File: src/rtl/arb_pkg.sv
// Shared types and helpers for the 4-requester arbiter.
package arb_pkg;

   localparam int unsigned NUM_REQ = 4;
   localparam int unsigned ID_W    = 2;

   typedef enum logic [1:0] {IDLE, GRANT, BLOCK} arb_state_e;

   function automatic logic [NUM_REQ-1:0] onehot(input logic [ID_W-1:0] id);
      onehot     = '0;
      onehot[id] = 1'b1;
   endfunction

endpackage

File: src/rtl/req_arbiter4_if.sv
// Request/grant bundle between the masters and the arbiter.
interface req_arbiter4_if;
   import arb_pkg::*;

   logic [NUM_REQ-1:0] req;
   logic               rr_en;
   logic [NUM_REQ-1:0] gnt;
   logic [ID_W-1:0]    gnt_id;
   logic               gnt_valid;
   logic               timeout;

   modport master (
      output req,
      output rr_en,
      input  gnt,
      input  gnt_id,
      input  gnt_valid,
      input  timeout
   );

   modport slave (
      input  req,
      input  rr_en,
      output gnt,
      output gnt_id,
      output gnt_valid,
      output timeout
   );

endinterface

File: src/rtl/arb_pick.sv
// Combinational winner selection: fixed priority (highest index) or round-robin from rr_ptr,
// with one requester optionally masked out.
module arb_pick
   import arb_pkg::*;
(
   input  logic [NUM_REQ-1:0] req,
   input  logic               mask_en,
   input  logic [ID_W-1:0]    mask_id,
   input  logic [ID_W-1:0]    rr_ptr,
   input  logic               rr_en,
   output logic [ID_W-1:0]    win_id,
   output logic               found
);

   logic [NUM_REQ-1:0] elig;

   always_comb begin
      elig   = req & ~(mask_en ? onehot(mask_id) : '0);
      found  = |elig;
      win_id = '0;
      if (rr_en) begin
         // Scan backwards so the candidate closest to rr_ptr is assigned last.
         for (int k = int'(NUM_REQ) - 1; k >= 0; k--) begin
            if (elig[rr_ptr + ID_W'(k)]) win_id = rr_ptr + ID_W'(k);
         end
      end else begin
         for (int i = 0; i < int'(NUM_REQ); i++) begin
            if (elig[i]) win_id = ID_W'(i);
         end
      end
   end

endmodule

File: src/rtl/req_arbiter4.sv
// 4-requester arbiter with hold-while-requesting, hold timeout and registered one-hot grants.
module req_arbiter4
   import arb_pkg::*;
#(
   parameter int unsigned MAX_HOLD = 16,
   parameter int unsigned CNT_W    = 5
) (
   input logic           clk,
   input logic           rst_n,
   req_arbiter4_if.slave bus
);

   localparam bit TIMEOUT_EN = (MAX_HOLD != 0);
   localparam logic [CNT_W-1:0] HOLD_LAST = (MAX_HOLD == 0) ? '0 : CNT_W'(MAX_HOLD - 1);

   arb_state_e         state;
   logic [NUM_REQ-1:0] gnt_q;
   logic [ID_W-1:0]    gnt_id_q;
   logic [ID_W-1:0]    rr_ptr;
   logic [ID_W-1:0]    mask_id;
   logic [CNT_W-1:0]   hold_cnt;
   logic               timeout_q;

   logic               mask_en;
   logic [ID_W-1:0]    win_id;
   logic               found;

   assign mask_en = (state == BLOCK);

   arb_pick u_pick (
      .req     (bus.req),
      .mask_en (mask_en),
      .mask_id (mask_id),
      .rr_ptr  (rr_ptr),
      .rr_en   (bus.rr_en),
      .win_id  (win_id),
      .found   (found)
   );

   always_ff @(posedge clk or negedge rst_n) begin
      if (!rst_n) begin
         state     <= IDLE;
         gnt_q     <= '0;
         gnt_id_q  <= '0;
         rr_ptr    <= '0;
         mask_id   <= '0;
         hold_cnt  <= '0;
         timeout_q <= 1'b0;
      end else begin
         timeout_q <= 1'b0;
         unique case (state)
            IDLE: begin
               hold_cnt <= '0;
               if (found) begin
                  gnt_q    <= onehot(win_id);
                  gnt_id_q <= win_id;
                  state    <= GRANT;
               end
            end
            GRANT: begin
               // Release wins over a coincident timeout.
               if (!bus.req[gnt_id_q]) begin
                  gnt_q    <= '0;
                  rr_ptr   <= gnt_id_q + ID_W'(1);
                  hold_cnt <= '0;
                  state    <= IDLE;
               end else if (TIMEOUT_EN && (hold_cnt == HOLD_LAST)) begin
                  gnt_q     <= '0;
                  timeout_q <= 1'b1;
                  mask_id   <= gnt_id_q;
                  rr_ptr    <= gnt_id_q + ID_W'(1);
                  hold_cnt  <= '0;
                  state     <= BLOCK;
               end else if (hold_cnt != '1) begin
                  hold_cnt <= hold_cnt + CNT_W'(1);
               end
            end
            BLOCK: begin
               hold_cnt <= '0;
               if (found) begin
                  gnt_q    <= onehot(win_id);
                  gnt_id_q <= win_id;
                  state    <= GRANT;
               end else if (bus.req[mask_id]) begin
                  // Timed-out owner is the only requester left: hand it back.
                  gnt_q    <= onehot(mask_id);
                  gnt_id_q <= mask_id;
                  state    <= GRANT;
               end else begin
                  state <= IDLE;
               end
            end
            default: begin
               gnt_q <= '0;
               state <= IDLE;
            end
         endcase
      end
   end

   assign bus.gnt       = gnt_q;
   assign bus.gnt_id    = gnt_id_q;
   assign bus.gnt_valid = |gnt_q;
   assign bus.timeout   = timeout_q;

endmodule

File: src/flat_wrapper.sv
// flat-port wrapper written by rule: the top's interface ports become plain ports
module req_arbiter4_flat import arb_pkg::*;
#(
   parameter int unsigned MAX_HOLD = 16,
   parameter int unsigned CNT_W    = 5
)
  (clk, rst_n, bus_req, bus_rr_en, bus_gnt, bus_gnt_id, bus_gnt_valid, bus_timeout);
  req_arbiter4_if bus_i ();
  input logic clk;
  input logic rst_n;
  input wire logic [$bits(bus_i.req)-1:0] bus_req;
  input wire logic [$bits(bus_i.rr_en)-1:0] bus_rr_en;
  output wire logic [$bits(bus_i.gnt)-1:0] bus_gnt;
  output wire logic [$bits(bus_i.gnt_id)-1:0] bus_gnt_id;
  output wire logic [$bits(bus_i.gnt_valid)-1:0] bus_gnt_valid;
  output wire logic [$bits(bus_i.timeout)-1:0] bus_timeout;
  assign bus_i.req = bus_req;
  assign bus_i.rr_en = bus_rr_en;
  assign bus_gnt = bus_i.gnt;
  assign bus_gnt_id = bus_i.gnt_id;
  assign bus_gnt_valid = bus_i.gnt_valid;
  assign bus_timeout = bus_i.timeout;
  req_arbiter4 #(.MAX_HOLD(MAX_HOLD), .CNT_W(CNT_W)) u_core (.clk(clk), .rst_n(rst_n), .bus(bus_i));
endmodule
File: config.mk
export PLATFORM = asap7
export DESIGN_NAME = req_arbiter4_flat
export DESIGN_NICKNAME = d
export VERILOG_FILES = /design/src/rtl/arb_pkg.sv /design/src/rtl/req_arbiter4_if.sv /design/src/rtl/arb_pick.sv /design/src/rtl/req_arbiter4.sv /design/src/flat_wrapper.sv
export SDC_FILE = /design/constraint.sdc
export NUM_CORES = 1
export LEC_CHECK = 0
export BUFFER_PORTS_ARGS = -buffer_cell BUFx4_ASAP7_75t_R
export CAP_MARGIN = 20
export CORE_AREA = 2 2 9.7 6.9
export CORNER = TC
export DETAILED_ROUTE_END_ITERATION = 6
export DIE_AREA = 0 0 11.7 8.9
export PLACE_DENSITY = 0.81
export RECOVER_POWER = 50
export SLEW_MARGIN = 25
export SYNTH_ARGS = -nofsm -noshare
export SYNTH_HDL_FRONTEND = slang
export SYNTH_SLANG_ARGS = --single-unit
File: constraint.sdc
# times in ps, capacitances in fF
create_clock -name clk -period 395 [get_ports clk]
set_clock_uncertainty 5 [all_clocks]
set_input_delay 79 -clock clk [delete_from_list [all_inputs] [get_ports clk]]
set_output_delay 79 -clock clk [all_outputs]
set_load 0.5 [all_outputs]
File: asap7_excerpts/config.mk
# Some lines of asap7/config.mk
# The design's config.mk overrides what is set with ?=.
export DONT_USE_CELLS          = *x1p*_ASAP7* *xp*_ASAP7*
export DONT_USE_CELLS          += SDF* ICG*
export PLACE_DENSITY ?= 0.60
export MIN_ROUTING_LAYER       ?= M2
export MIN_CLK_ROUTING_LAYER   ?= M4
export MAX_ROUTING_LAYER       ?= M7
File: asap7_excerpts/tech.lef
# Some lines of asap7/lef/asap7_tech_1x_201209.lef
LAYER M2
  TYPE ROUTING ;
  DIRECTION HORIZONTAL ;
  WIDTH 0.018 ;
  PITCH 0.045 0.036 ;
END M2
LAYER M3
  TYPE ROUTING ;
  DIRECTION VERTICAL ;
  PITCH 0.036 ;
  WIDTH 0.018 ;
END M3
LAYER M4
  TYPE ROUTING ;
  DIRECTION HORIZONTAL ;
  PITCH 0.048 ;
  WIDTH 0.024 ;
END M4
LAYER M5
  TYPE ROUTING ;
  DIRECTION VERTICAL ;
  PITCH 0.048 ;
  WIDTH 0.024 ;
END M5
LAYER M6
  TYPE ROUTING ;
  DIRECTION HORIZONTAL ;
  PITCH 0.064 ;
  WIDTH 0.032 ;
END M6
LAYER M7
  TYPE ROUTING ;
  DIRECTION VERTICAL ;
  PITCH 0.064 ;
  WIDTH 0.032 ;
  TYPE ROUTING ;
  DIRECTION VERTICAL ;
END M7
# Some lines of asap7/lef/asap7sc7p5t_28_R_1x_220121a.lef
SITE asap7sc7p5t
  CLASS CORE ;
  SIZE 0.054 BY 0.270 ;
END asap7sc7p5t
File: asap7_excerpts/setRC.tcl
# Some lines of asap7/setRC.tcl
# kohm/um and fF/um, for estimates until the routed wires are extracted.
set_layer_rc -layer M2 -resistance 4.62311E-02 -capacitance 1.84542E-01
set_layer_rc -layer M3 -resistance 3.63251E-02 -capacitance 1.53955E-01
set_layer_rc -layer M4 -resistance 2.03083E-02 -capacitance 1.89434E-01
set_layer_rc -layer M5 -resistance 1.93005E-02 -capacitance 1.71593E-01
set_layer_rc -layer M6 -resistance 1.18619E-02 -capacitance 1.76146E-01
set_layer_rc -layer M7 -resistance 1.25311E-02 -capacitance 1.47030E-01
set_wire_rc -signal -resistance 3.23151E-02 -capacitance 1.73323E-01
set_wire_rc -clock -resistance 5.13971E-02 -capacitance 1.44549E-01
File: asap7_excerpts/cells.lib
/* Excerpt of the cell library that the flow read, with its values unchanged. Cells: for some kinds
   of gate, the type with the most total area after synthesis of the first run. It also covers part
   of the worst setup path after layout of the first run. Delay tables are given for some arcs of
   that path. Of an arc's conditions, only those that set its delay on the path are kept. Units and
   nominal conditions, the same in each file, are given once. Everything else is left out. */
/* asap7/lib/NLDM/asap7sc7p5t_INVBUF_RVT_TT_nldm_220122.lib.gz */
library (asap7sc7p5t_INVBUF_RVT_TT_nldm_211120) {
  delay_model : table_lookup;
  capacitive_load_unit (1,ff);
  leakage_power_unit : "1pW";
  time_unit : "1ps";
  voltage_unit : "1V";
  nom_temperature : 25;
  nom_voltage : 0.7;
  operating_conditions (PVT_0P7V_25C) {
    process : 1;
    temperature : 25;
    voltage : 0.7;
  }
  cell (INVx1_ASAP7_75t_R) {
    area : 0.04374;
    leakage_power () {
      value : 51.1588;
    }
    pin (Y) {
      direction : output;
      function : "!A";
      max_capacitance : 46.08;
    }
    pin (A) {
      direction : input;
      capacitance : 0.619928;
      rise_capacitance : 0.619928;
      fall_capacitance : 0.619647;
    }
  }
}
/* asap7/lib/NLDM/asap7sc7p5t_OA_RVT_TT_nldm_211120.lib.gz */
library (asap7sc7p5t_OA_RVT_TT_nldm_211120) {
  lu_table_template (delay_template_7x7_x1) {
    variable_1 : input_net_transition;
    variable_2 : total_output_net_capacitance;
  }
  cell (OA21x2_ASAP7_75t_R) {
    area : 0.10206;
    leakage_power () {
      value : 177.822;
    }
    pin (Y) {
      direction : output;
      function : "(A1 * B) + (A2 * B)";
      max_capacitance : 92.16;
    }
    pin (A1) {
      direction : input;
      capacitance : 0.554684;
      rise_capacitance : 0.547145;
      fall_capacitance : 0.554684;
    }
    pin (A2) {
      direction : input;
      capacitance : 0.584891;
      rise_capacitance : 0.583924;
      fall_capacitance : 0.584891;
    }
    pin (B) {
      direction : input;
      capacitance : 0.572654;
      rise_capacitance : 0.572654;
      fall_capacitance : 0.565111;
    }
  }
  cell (OAI22x1_ASAP7_75t_R) {
    area : 0.1458;
    pin (Y) {
      direction : output;
      function : "(!A1 * !A2) + (!B1 * !B2)";
      max_capacitance : 46.08;
      timing () {
        related_pin : "B1";
        timing_sense : negative_unate;
        timing_type : combinational;
        when : "(A1 * A2 * !B2)";
        cell_rise (delay_template_7x7_x1) {
          index_1 ("5, 10, 20, 40, 80, 160, 320");
          index_2 ("0.72, 1.44, 2.88, 5.76, 11.52, 23.04, 46.08");
          values ( \
            "12.1589, 14.997, 20.6218, 31.7974, 54.1219, 98.6756, 187.822", \
            "13.4976, 16.3431, 21.9972, 33.1611, 55.5217, 100.104, 189.222", \
            "16.0716, 18.9829, 24.6691, 35.9012, 58.2005, 102.816, 191.979", \
            "20.0724, 23.5159, 29.8229, 41.0828, 63.6485, 108.322, 197.21", \
            "25.8012, 30.104, 37.6969, 51.0261, 74.3839, 118.89, 208.129", \
            "33.9399, 39.559, 49.408, 65.8228, 93.3456, 140.7, 230.165", \
            "45.9407, 53.0924, 65.8847, 86.9499, 121.151, 178.092, 272.694" \
          );
        }
      }
    }
    pin (A1) {
      direction : input;
      capacitance : 1.07027;
      rise_capacitance : 1.05422;
      fall_capacitance : 1.07027;
    }
    pin (A2) {
      direction : input;
      capacitance : 1.2082;
      rise_capacitance : 1.2082;
      fall_capacitance : 1.20629;
    }
    pin (B1) {
      direction : input;
      capacitance : 0.978748;
      rise_capacitance : 0.977069;
      fall_capacitance : 0.978748;
    }
    pin (B2) {
      direction : input;
      capacitance : 1.12179;
      rise_capacitance : 1.12179;
      fall_capacitance : 1.1063;
    }
  }
}
/* asap7/lib/NLDM/asap7sc7p5t_SEQ_RVT_TT_nldm_220123.lib */
library (asap7sc7p5t_SEQ_RVT_TT_nldm_220123) {
  cell (DFFASRHQNx1_ASAP7_75t_R) {
    area : 0.37908;
    leakage_power () {
      value : 288.555;
    }
    pin (QN) {
      direction : output;
      function : "IQN";
      max_capacitance : 46.08;
    }
    pin (CLK) {
      direction : input;
      capacitance : 0.462899;
      rise_capacitance : 0.462899;
      fall_capacitance : 0.461096;
    }
    pin (D) {
      direction : input;
      capacitance : 0.561679;
      rise_capacitance : 0.561679;
      fall_capacitance : 0.558755;
    }
    pin (RESETN) {
      direction : input;
      capacitance : 0.73979;
      rise_capacitance : 0.73979;
      fall_capacitance : 0.737324;
    }
    pin (SETN) {
      direction : input;
      capacitance : 1.07945;
      rise_capacitance : 1.07724;
      fall_capacitance : 1.07945;
    }
    ff (IQN,IQNN) {
      clear : "!SETN";
      clocked_on : "CLK";
      next_state : "!D";
      preset : "!RESETN";
    }
  }
}
/* asap7/lib/NLDM/asap7sc7p5t_SIMPLE_RVT_TT_nldm_211120.lib.gz */
library (asap7sc7p5t_SIMPLE_RVT_TT_nldm_211120) {
  lu_table_template (delay_template_7x7_x1) {
    variable_1 : input_net_transition;
    variable_2 : total_output_net_capacitance;
  }
  cell (NAND2x1_ASAP7_75t_R) {
    area : 0.08748;
    leakage_power () {
      value : 91.2355;
    }
    pin (Y) {
      direction : output;
      function : "(!A) + (!B)";
      max_capacitance : 46.08;
    }
    pin (A) {
      direction : input;
      capacitance : 0.990183;
      rise_capacitance : 0.990183;
      fall_capacitance : 0.953971;
    }
    pin (B) {
      direction : input;
      capacitance : 0.990331;
      rise_capacitance : 0.988843;
      fall_capacitance : 0.990331;
    }
  }
  cell (NAND3x1_ASAP7_75t_R) {
    area : 0.16038;
    pin (Y) {
      direction : output;
      function : "(!A) + (!B) + (!C)";
      max_capacitance : 46.08;
      timing () {
        related_pin : "B";
        timing_sense : negative_unate;
        timing_type : combinational;
        cell_fall (delay_template_7x7_x1) {
          index_1 ("5, 10, 20, 40, 80, 160, 320");
          index_2 ("0.72, 1.44, 2.88, 5.76, 11.52, 23.04, 46.08");
          values ( \
            "8.4492, 10.4928, 14.5362, 22.5842, 38.6532, 70.7632, 134.962", \
            "9.80145, 11.8788, 15.9374, 23.9916, 40.0464, 72.1701, 136.338", \
            "11.6902, 14.0938, 18.4197, 26.5302, 42.5503, 74.6557, 138.92", \
            "14.3025, 17.3081, 22.3745, 31.3846, 47.615, 79.7528, 143.841", \
            "17.3113, 21.3925, 28.0772, 38.8697, 57.089, 89.4011, 153.374", \
            "19.6304, 25.4226, 34.6986, 49.3591, 71.8539, 108.411, 173.532", \
            "19.1194, 27.4655, 40.527, 60.9167, 91.2029, 136.963, 211.546" \
          );
        }
      }
    }
    pin (A) {
      direction : input;
      capacitance : 1.29358;
      rise_capacitance : 1.29249;
      fall_capacitance : 1.29358;
    }
    pin (B) {
      direction : input;
      capacitance : 1.26033;
      rise_capacitance : 1.26033;
      fall_capacitance : 1.20717;
    }
    pin (C) {
      direction : input;
      capacitance : 1.208;
      rise_capacitance : 1.208;
      fall_capacitance : 1.14982;
    }
  }
  cell (OR3x1_ASAP7_75t_R) {
    area : 0.08748;
    leakage_power () {
      value : 98.7865;
    }
    pin (Y) {
      direction : output;
      function : "(A) + (B) + (C)";
      max_capacitance : 46.08;
    }
    pin (A) {
      direction : input;
      capacitance : 0.591509;
      rise_capacitance : 0.591509;
      fall_capacitance : 0.589412;
    }
    pin (B) {
      direction : input;
      capacitance : 0.553062;
      rise_capacitance : 0.541743;
      fall_capacitance : 0.553062;
    }
    pin (C) {
      direction : input;
      capacitance : 0.553348;
      rise_capacitance : 0.540973;
      fall_capacitance : 0.553348;
    }
  }
}
# Use of the excerpt's cells after synthesis of the first run
# synth_cells_by_type
cell_type	count	area_um2
DFFASRHQNx1	18	6.823
NAND2x1	13	1.137
OA21x2	11	1.123
INVx1	20	0.875
OR3x1	9	0.787
OAI22x1	4	0.583
NAND3x1	2	0.321
other types (27)	67	7.261
total	144	18.910

# Cell delays on the worst setup path of the routed design of the first run
# Extracted parasitics: loads include the wires, and delays are computed at the effective capacitance, not at the whole load.
# layout_launch
path_type	register to register
launch_clock_arrival_ps	44.8
# layout_arcs
cell_type	pins	edge_in_out	input_wire_delay_ps	in_slew_ps	fanout	load_fF	cell_delay_ps
DFFASRHQNx1	CLK->QN	rise->rise	0.0	29.9	10	9.69	102.9
INVx4	A->Y	rise->fall	1.4	100.7	6	4.36	21.3
OR4x2	C->Y	fall->fall	0.2	27.2	5	5.18	59.6
AOI21x1	A2->Y	fall->rise	0.3	32.4	5	4.82	33.5
NAND3x1	B->Y	rise->fall	0.3	50.9	6	4.07	27.7
OR3x1	C->Y	fall->fall	0.1	38.0	2	1.69	39.1
OAI22x1	B1->Y	fall->rise	0.1	20.0	1	0.67	15.9
AO22x2	B2->Y	rise->rise	0.1	34.8	1	0.64	27.9
# layout_path_end
arrival_ps	375.1
required_ps	420.5
path_slack_ps	45.4

==> metrics.md, run 1 <==
| Metric | Value |
|---|---|
| Max stage delay cell, worst path | `DFFASRHQNx1` |
| Avg Inst Size Synth | `0.131 um^2` |
| Post-route cell area | `21.7 um^2` |
| Final setup fails | `0` |
| Critical Path RT | `421 ps` |
| Ys Warns | `1` |
| Crit end category | `register` |
| Tcrit/Tclk final | `approximately nine tenths` |
| Placer Congestion | `about 0.55` |
| Adder-Cell Fraction of Synth Area | `0%` |
| LEAKAGE | `14.7 nW` |
| Crit-path max cell delay | `between 100 and 150 ps` |
| Worst-margin pin slew | `roughly 100 ps` |
| Clock share of power | `between 10% and 20%` |
| RR Endpoint | `u_core.bus.gnt[3]` |
| Internal Pwr Total | `about 0.16 mW` |
| Core Region | `~35 um^2` |
| Sequential share of the synthesized area | `36.1%` |
| Largest net degree at the start of global routing | `19` |
| Fin cells | `around 210` |
| Max-slew violation count | `0` |
| Share of cells above drive strength 1 | `roughly 30%` |
| Post-CTS Hold Buffers | `0` |
| Psw | `about 0.11 mW` |
| Sequential power share | `34.2%` |
| Pre-antenna DRT Iters | `2` |
| Worst-path fanout max | `10` |
| Pwr Density | `12400 nW/um^2` |
| Setup TNS Final | `0 ps` |
| Min Hold Slack | `~32 ps` |
| Relative slew slack | `between 60% and 70%` |
| Max Cap Viol | `0` |
| CTS clk-pin slew, worst paths | `between 20 and 30 ps` |
| Port Buffer Count | `14` |
| Synth Instances | `144` |
| Area growth, synth to finish | `14.7%` |
| Synth Flop Type | `DFFASRHQNx1` |
| Area contributors post-synth | `DFFASRHQNx1 (36%), NAND2x1 (6.0%), OA21x2 (5.9%)` |
| Placed Area | `about 21 um^2` |
| Crit-path cells | `INVx4 > OR4x2 > AOI21x1 > NAND3x1 > OR3x1 > OAI22x1 > AO22x2` |
| Post-CTS Setup Repair Bufs | `0` |
| RSZ-0062 raised after global routing | `false` |
| Num CTS Buffers | `3` |
| CTS HTree Levels | `1` |
| Synthesis-stage register bit count | `18` |
| Drt drc | `0` |
| Post-synth cell types | `34` |
| Xor/xnor share of the synthesized area | `less than 1%` |
| Share of the synthesized area in the top cell type | `36.1%` |
| WL per Instance | `approximately 1.7 um` |
| Post-cts sizing count | `0` |
| Post-layout min period | `between 300 and 400 ps` |
| Vias | `between 1000 and 1500` |
| Row count | `17` |
| M3 Wirelength | `165 um` |
| Sw frac | `about two fifths` |
| # diodes | `0` |
| Die area | `approximately 100 um^2` |
| Complex-gate fraction of the synthesized area | `about a quarter` |
| Clock Sinks | `18` |
| CP Class | `register to register` |
| Wire length on M2 | `about 130 um` |
| WL M4 | `38 um` |
| FFs w/ async S/R, synth | `100%` |
| Fillers | `approximately 190` |
| Tot Pwr | `roughly 0.27 mW` |
| Total global-route track usage | `between 4 and 5%` |
| Most frequent cells after synthesis | `INVx1 (20), DFFASRHQNx1 (18), NAND2x1 (13), OA21x2 (11), OR3x1 (9)` |
| Vias per inst | `around 6.7` |
| Peak supply drop | `between 2 and 3 mV` |
| GRT overflow | `0` |
| Nets | `179` |
| R2R depth | `7` |
| Run status | `finished, final reports clean` |
| Vias in the first global route | `approximately 1300` |
| First-pass GRT wire length | `around 580 um` |
| Clock latency on the worst-skew pair | `~46 ps` |
| DR iter-0 viols | `8` |
| CTS tree | `done` |
| Hpwl dp | `284 um` |
| Die extent in x | `about 12 um` |
| Type of the tightest min-delay check | `primary input to asynchronous set/reset pin` |
| Final Hold Viols | `0` |
| Placed cell count | `about 200` |
| Top-count cell post-synth | `INVx1` |
| Worst flop-to-flop path startpoint | `u_core.mask_id[0]` |
| WL final | `between 300 and 400 um` |
| CP arrival | `about 380 ps` |
| Fraction of the mapped netlist area in simple logic gates | `a little over a quarter` |
| Initial Util | `54.1%` |
| DRT antenna net count | `0` |
| Post-Syn Area | `roughly 19 um^2` |
| DIE HEIGHT | `about 8.9 um` |
| Synth area leader | `DFFASRHQNx1` |
| Comb pwr share | `between 50% and 60%` |
| CP Launch Type | `register` |
| R2r setup slk | `between 40 and 50 ps` |
| Clock Tree Root | `BUFx2` |
| Largest family of logic cells by synthesized area | `simple AND/OR/NAND/NOR gates` |
| CP startpoint | `u_core.mask_id[0]` |
| Num ports | `15` |
| Top achievable clock speed | `around 2900 MHz` |
| Max Root-Sink Buffers | `2` |
| Worst setup path endpoint | `u_core.bus.gnt[3]` |
-- placed cells by master, fill, tap and decap left out, types with 2 or more instances in the layout --
master        n
OA211x2       4
INVx4         2
OAI22x1       4
DFFASRHQNx1  18
OR4x1         2
NOR2x1        7
AO22x2        2
AND2x2        5
OR5x1         3
NAND3x1       2
INVx1        20
AOI21x1       6
AOI22x1       2
OA21x2       11
AND4x1        2
OA31x2        2
NAND2x1      13
TIEHIx1      18
BUFx4        13
AO21x1        5
AND3x1        4
AO32x1        2
OR3x1         9
BUFx2         4
OR2x2         2
-- registers in the layout, indices dropped and copies added (netlist names) --
register            count
u_core.mask_id          2
u_core.bus.gnt_id       2
u_core.state            2
u_core.bus.gnt          4
u_core.bus.timeout      1
u_core.rr_ptr           2
u_core.hold_cnt         5
-- worst min path at each step --
stage	from	endpoint	cells after the start	slack, ps
floorplan	u_core.hold_cnt[4]	u_core.hold_cnt[4]	1	51
global placement	u_core.hold_cnt[4]	u_core.hold_cnt[4]	1	53
detailed placement	u_core.hold_cnt[4]	u_core.hold_cnt[4]	1	54
CTS	rst_n	u_core.hold_cnt[0]	1	28
global route	rst_n	u_core.hold_cnt[3]	1	32
finish	rst_n	u_core.hold_cnt[4]	1	32
-- power by group through the flow --
| stage | Sequential (mW) | Combinational (mW) | Clock (mW) |
|---|---|---|---|
| 2_1_floorplan | 0.0792 | 0.130 | 0 |
| 3_3_place_gp | 0.0927 | 0.142 | 0 |
| 3_5_place_dp | 0.0930 | 0.144 | 0 |
| 4_1_cts | 0.0914 | 0.144 | 0.0333 |
| 5_1_grt | 0.0932 | 0.151 | 0.0349 |
| 6_report | 0.0918 | 0.143 | 0.0330 |
-- routing by layer --
metal / vias to the layer above / GRT usage [%] / part of all wire [%]
M3: 83 / 7.91 / 47
M1: 534 / - / -
M2: 735 / 9.83 / 39
M7: - / 0 / 0
M6: 0 / 0 / 0
M4: 12 / 1.54 / 11
M5: 0 / 0.769 / 2.6
-- metrics by stage --
| stage | util (%) | worst slack, ps |
|---|---|---|
| 6_report | 62.1 | 45.4 |
| 5_1_grt | 62.1 | 36.2 |
| 4_1_cts | 62.2 | 45.0 |
| 3_5_place_dp | 61.0 | 50.2 |
| 3_3_place_gp | 61.0 | 60.4 |
| 2_1_floorplan | - | 75.2 |
-- layout make-up --
type                    count  area, um^2  area share [%]
clock buffers               4       0.394            1.81
inverters                  22        1.05            4.84
multi-input cells          95        10.2            47.2
flip-flops and latches     18        6.82            31.5
well taps                  34       0.991            4.57
tie cells                  18       0.787            3.63
repair buffers             14        1.40            6.45
-- critical path: cells and delay by family, from the launching register on --
kind / cells / cell delay (ps)
AO/OA/AOI/OAI: 3 / 77
buffers and inverters: 1 / 21
flip-flops: 1 / 103
AND/OR/NAND/NOR: 3 / 126
-- kinds of logic (layout without fill, tap and decap cells) --
kind of cell / after synthesis / count (layout)
simple gates: 53 / 53
compound gates: 41 / 41
buf+inv: 30 / 40
flops: 18 / 18
other cells: 1 / 18
xor+xnor: 1 / 1
(Power assumes the default switching activity.)
==> run 2, diff against run 1 <==
CORE_AREA = 0.5 0.5 8.2 5.4   (was 2 2 9.7 6.9)
CTS_CLUSTER_DIAMETER = 30   (was not set)
DIE_AREA = 0 0 8.7 5.9   (was 0 0 11.7 8.9)
RECOVER_POWER = 100   (was 50)
==> run 2 against run 1 <==
Net effect:
- sequential share of layout area up 0.36 points
- highest routed layer unchanged
- sequential cell count unchanged
- largest cell class unchanged
- largest power group unchanged
- power down 4.2%
==> metrics.md, run 2 (synthesis gave the netlist of run 1 again) <==
| Metric | Value |
|---|---|
| CP Launch Type | `register` |
| Placed Area | `21.4 um^2 (+0.27%)` |
| Post-layout min period | `356 ps (+5.90 ps)` |
| Nets | `179 (unchanged)` |
| Pre-CTS WS | `49.9 ps (-0.327 ps)` |
| Final Hold Viols | `0 (unchanged)` |
| Total global-route track usage | `8.82% (+4.7 points)` |
| Register Area | `6.82 um^2 (unchanged)` |
| Port Buffer Count | `14 (unchanged)` |
| Max stage delay cell, worst path | `DFFASRHQNx1` |
| Clock Sinks | `18 (unchanged)` |
| WL M4 | `34 um (-11%)` |
| Fillers | `186 (-1.6%)` |
| CP arrival | `379 ps (+4 ps)` |
| First-pass GRT wire length | `579 um (+0.35%)` |
| GRT overflow | `0 (unchanged)` |
| Num CTS Buffers | `3 (unchanged)` |
| Most frequent cells in the layout | `INVx1 (20), DFFASRHQNx1 (18), TIEHIx1 (18), NAND2x1 (13), BUFx4 (13)` |
| Util after Layout | `58.0% (-4.1 points)` |
| RSZ-0062 raised after global routing | `false` |
| GR Layer Usage M2 | `20.4% (+11 points)` |
| Post-cts sizing count | `0 (unchanged)` |
| Crit-path max cell delay | `103 ps (about the same)` |
| Crit-path cells | `INVx4 > OR4x1 > AOI21x1 > NAND3x1 > OR3x1 > OAI22x1 > AO22x2` |
| Leading cell type in the layout, fill and taps excluded | `INVx1` |
| Min Hold Slack | `32.4 ps (+0.185 ps)` |
| Pre-antenna DRT Iters | `2 (unchanged)` |
| Final setup fails | `0 (unchanged)` |
| DRT antenna net count | `0 (unchanged)` |
| Wire length on M2 | `129 um (-3.7%)` |
| Most flops, register | `u_core.hold_cnt` |
| LEAKAGE | `14.2 nW (-3.1%)` |
| Critical Path RT | `418 ps (-2 ps)` |
| M3 Wirelength | `171 um (+3.6%)` |
| Post-CTS Setup Repair Bufs | `0 (unchanged)` |
| Max-slew violation count | `0 (unchanged)` |
| # diodes | `0 (unchanged)` |
| Post-CTS Hold Buffers | `0 (unchanged)` |
| Die area | `51.3 um^2 (-51%)` |
| Vias | `1397 (+2.4%)` |
| Fin cells | `206 (+0.49%)` |
| Die extent in x | `8.70 um (-26%)` |
| Num ports | `15 (unchanged)` |
| Post-route cell area | `21.4 um^2 (-1.1%)` |
| CTS clk-pin slew, worst paths | `29 ps (about the same)` |
| Clock Tree Root | `BUFx2` |
| CTS tree | `done` |
| Run status | `finished, final reports clean` |
| Hpwl dp | `273 um (-3.9%)` |
| Type of the tightest min-delay check | `primary input to asynchronous set/reset pin` |
| Vias per inst | `6.78 (+1.9%)` |
| DIE HEIGHT | `5.90 um (-34%)` |
| M4 Usage GRT | `3.10% (+1.6 points)` |
| Placer Congestion | `0.495 (-11%)` |
| Setup TNS Final | `0 ps (unchanged)` |
| Worst-margin pin slew | `102 ps (+1.39 ps)` |
| CTS HTree Levels | `1 (unchanged)` |
| Multi-input gate area | `10.1 um^2 (-1.3%)` |
| Clock latency on the worst-skew pair | `44 ps (about the same)` |
| Vias in the first global route | `1332 (+6.3%)` |
| DR iter-0 viols | `64 (+56)` |
| Core Region | `37.0 um^2 (+5.9%)` |
| Relative slew slack | `68.1% (-0.43 points)` |
| Initial Util | `51.1% (-3.0 points)` |
| Tcrit/Tclk final | `90.0% (+1.5 points)` |
| CP Class | `register to register` |
| Top achievable clock speed | `2810 MHz (-1.7%)` |
| Largest net degree at the start of global routing | `19 (unchanged)` |
| Top Usage Layer GRT | `M2` |
| Worst-path fanout max | `10 (unchanged)` |
| Area growth, synth to finish | `13.4%` |
| Pwr Density | `12000 nW/um^2 (-3.1%)` |
| Drt drc | `0 (unchanged)` |
| WL per Instance | `1.64 um (-3.3%)` |
| Peak supply drop | `2.62 mV (-3.2%)` |
| Max Root-Sink Buffers | `2 (unchanged)` |
| Row count | `18 (+1)` |
| M3 Use GR | `18.2% (+10 points)` |
| Max Cap Viol | `0 (unchanged)` |
| Crit end category | `register` |
| Placed cell count | `203 (+1.0%)` |
| Tot Pwr | `0.257 mW (-4.2%)` |
| WL final | `338 um (-2.9%)` |
| Share of cells above drive strength 1 | `28.8% (-1.6 points)` |
| Max reg flops | `5 (unchanged)` |
| Setup WS post-layout | `39.5 ps (-5.90 ps)` |
[run 2: changes by cell type in the layout (fill, tap and decap cells not counted)]
| cell | previous run | this run |
|---|---|---|
| AND3x4 | 1 | 0 |
| AND3x1 | 4 | 5 |
| OR4x1 | 2 | 3 |
| OR4x2 | 1 | 0 |
| BUFx8 | 1 | 0 |
[run 2: critical path: cells and delay by family (launching register included)]
| family | cells | cell delay [ps] |
|---|---|---|
| and+or+nand+nor | 3 | 127 |
| AOI/OAI and AO/OA | 3 | 79 |
| DFF | 1 | 103 |
| buffers and inverters | 1 | 22 |
[run 2: worst paths after layout]
| kind | start | end | slack [ps] | depth (start not counted) |
|---|---|---|---|---|
| setup / recovery | u_core.mask_id[0] | u_core.bus.gnt[3] | 39 | 7 |
| min in group clk | u_core.hold_cnt[4] | u_core.hold_cnt[4] | 55 | 1 |
| hold reg to reg | u_core.hold_cnt[4] | u_core.hold_cnt[4] | 55 | 1 |
| setup reg to reg | u_core.mask_id[0] | u_core.bus.gnt[3] | 39 | 7 |
| max in group asynchronous | rst_n | u_core.bus.gnt[3] | 329 | 1 |
| hold / removal | rst_n | u_core.state[1] | 32 | 1 |
[run 2: layout make-up]
class | instances | area share (%)
Sequential cell | 18 | 31.8
Inverter | 22 | 4.89
Tie cell | 18 | 3.67
Timing Repair Buffer | 14 | 6.53
Clock buffer | 3 | 1.02
Multi-Input combinational cell | 95 | 47.2
Tap cell | 36 | 4.89
[run 2: per-layer routing]
layer / vias up / part of all wire (%)
M6: 0 / 0
M5: 0 / 0.89
M7: - / 0
M1: 533 / -
M4: 15 / 10
M2: 771 / 38
M3: 78 / 51
[run 2: where the power goes]
part,internal [mW],switching (mW)
Sequential,0.0660,0.0256
Combinational,0.0739,0.0680
Clock,0.00793,0.0152
Total,0.148,0.109
==> run 3, diff against run 2 <==
CORE_AREA = 0.5 0.5 8.4 5.5   (was 0.5 0.5 8.2 5.4)
DIE_AREA = 0 0 8.9 6   (was 0 0 8.7 5.9)
GPL_ROUTABILITY_DRIVEN = 0   (was not set)
clock period = 320 ps   (was 395 ps; I/O delays follow)
==> run 3 against run 2 <==
Net effect:
- clock power increased by 76%
- critical path type unchanged
- non-clock buffer count up 14
- final area is 6.7% higher
- largest power group unchanged
- highest routed layer unchanged
- power up 35%
==> metrics.md, run 3 (synthesis gave the netlist of run 1 again) <==
| Metric | Value |
|---|---|
| Run status | `finished, final reports clean` |
| Pwr Density | `15100 nW/um^2 (+26%)` |
| # diodes | `0 (unchanged)` |
| Relative slew slack | `75.5% (+7.4 points)` |
| M3 Wirelength | `173 um (+1.2%)` |
| CTS clk-pin slew, worst paths | `32 ps (+4 ps)` |
| Leading cell type in the layout, fill and taps excluded | `INVx1` |
| Crit end category | `register` |
| Wire length on M2 | `130 um (+0.78%)` |
| Final setup fails | `0 (unchanged)` |
| Type of the tightest min-delay check | `primary input to asynchronous set/reset pin` |
| GRT overflow | `0 (unchanged)` |
| Top achievable clock speed | `3190 MHz (+13%)` |
| Final Hold Viols | `0 (unchanged)` |
| Post-cts sizing count | `0 (unchanged)` |
| Initial Util | `49.7% (-1.4 points)` |
| Most flops, register | `u_core.hold_cnt` |
| R2R depth | `6 (-1)` |
| DR iter-0 viols | `63 (-1.6%)` |
| Post-layout min period | `313 ps (-42.0 ps)` |
| Row count | `18 (unchanged)` |
| CP Buf/Inv Count | `2 (+1)` |
| Drt drc | `0 (unchanged)` |
| Max stage delay cell, worst path | `DFFASRHQNx1` |
| Vias per inst | `6.60 (-2.7%)` |
| Clock Sinks | `18 (unchanged)` |
| Critical Path RT | `343 ps (-75 ps)` |
| Tot Pwr | `0.346 mW (+35%)` |
| Worst-path fanout max | `7 (-3)` |
| Core Region | `38.1 um^2 (+2.8%)` |
| Worst flop-to-flop path startpoint | `u_core.bus.gnt_id[1]` |
| Num CTS Buffers | `3 (unchanged)` |
| Tcrit/Tclk final | `98.0% (+8.0 points)` |
| Clock latency on the worst-skew pair | `46 ps (+2 ps)` |
| Total global-route track usage | `8.78% (-0.045 points)` |
| Num ports | `15 (unchanged)` |
| R2r setup slk | `7 ps (-33 ps)` |
| Max reg flops | `5 (unchanged)` |
| WL final | `352 um (+4.1%)` |
| Share of cells above drive strength 1 | `34.6% (+5.8 points)` |
| First-pass GRT wire length | `573 um (-1.0%)` |
| Max Root-Sink Buffers | `2 (unchanged)` |
| DIE HEIGHT | `6 um (+1.7%)` |
| CP arrival | `337 ps (-42 ps)` |
| Largest net degree at the start of global routing | `19 (unchanged)` |
| Setup TNS Final | `0 ps (unchanged)` |
| Area growth, synth to finish | `21.0%` |
| Vias | `1459 (+4.4%)` |
| CP top delay family | `flip-flops` |
| Vias in the first global route | `1295 (-2.8%)` |
| LEAKAGE | `17.0 nW (+20%)` |
| CP Class | `register to register` |
| WL per Instance | `1.59 um (-2.9%)` |
| Clock Tree Root | `BUFx2` |
| Hpwl dp | `283 um (+3.7%)` |
| Pre-antenna DRT Iters | `2 (unchanged)` |
| Crit-path max cell delay | `81 ps (-22 ps)` |
| Post-route cell area | `22.9 um^2 (+6.7%)` |
| Nets | `193 (+7.8%)` |
| Max-slew violation count | `0 (unchanged)` |
| DRT antenna net count | `0 (unchanged)` |
| Crit-path cells | `INVx1 > OA211x2 > OR4x1 > BUFx3 > NOR2x1 > OA21x2` |
| RSZ-0062 raised after global routing | `false` |
| Min Hold Slack | `16.3 ps (-16.1 ps)` |
| Placed Area | `22.4 um^2 (+4.9%)` |
| Peak supply drop | `3.30 mV (+26%)` |
| Post-CTS Hold Buffers | `0 (unchanged)` |
| Worst-margin pin slew | `78.5 ps (-23.6 ps)` |
| Most frequent cells in the layout | `INVx1 (20), DFFASRHQNx1 (18), TIEHIx1 (18), NAND2x1 (13), BUFx4 (13)` |
| CTS HTree Levels | `1 (unchanged)` |
| CP Launch Type | `register` |
| Max Cap Viol | `0 (unchanged)` |
| Die extent in x | `8.90 um (+2.3%)` |
| CTS tree | `done` |
| Port Buffer Count | `14 (unchanged)` |
| WL M4 | `42 um (+24%)` |
| Die area | `53.4 um^2 (+4.0%)` |
| RR Endpoint | `u_core.mask_id[0]` |
## run 3: changes by cell type in the layout (fill, tap and decap cells not counted), sizes merged
cell,delta
BUF,+15
## run 3: worst max path at each step
| stage | startpoint | end | depth (start not counted) |
|---|---|---|---|
| final | u_core.bus.gnt_id[1] | u_core.mask_id[0] | 6 |
| after global placement | u_core.mask_id[1] | u_core.bus.gnt[0] | 7 |
| after detailed placement | u_core.mask_id[0] | u_core.bus.gnt_id[1] | 7 |
| after floorplan | bus_req[2] | u_core.hold_cnt[2] | 7 |
| after global routing | u_core.bus.gnt_id[1] | u_core.mask_id[0] | 6 |
| after CTS | u_core.mask_id[0] | u_core.bus.gnt[3] | 7 |
## run 3: through the flow
step                      worst slack (ps)  std cells  utilization, %
final                                 6.51        221            60.1
after global routing                 0.398        221            60.1
after CTS                             3.39        219            60.0
after detailed placement              5.43        215            59.0
after global placement                12.9        215            59.0
after floorplan                       15.2        161               -
## run 3: what timing repair did
item / CTS / global route
setup buffers: 0 / 2
endpoints found under the hold margin: 0 / 0
setup endpoints to repair: 0 / 4
## run 3: power by group
part / switching, mW / leakage [nW] / internal [mW] / total, mW
logic: 0.0975 / 13.7 / 0.104 / 0.201
registers: 0.0223 / 2.83 / 0.0814 / 0.104
clock network: 0.0206 / 0.443 / 0.0201 / 0.0407
total: 0.140 / 17.0 / 0.205 / 0.346
## run 3: final cells by class
type | count | area [um^2]
tap | 36 | 1.05
fill | 202 | 15.2
tie | 18 | 0.787
multi-input combinational | 95 | 10.1
inverter | 22 | 1.02
sequential | 18 | 6.82
timing repair buffer | 28 | 2.73
clock buffer | 4 | 0.394
## run 3: layer usage
metal	track usage [%]	up-vias	share of wire (%)
M7	0	-	0
M2	21.0	794	37
M4	3.69	12	12
M1	-	562	-
M6	0	0	0
M3	17.0	91	49
M5	1.37	0	1.7
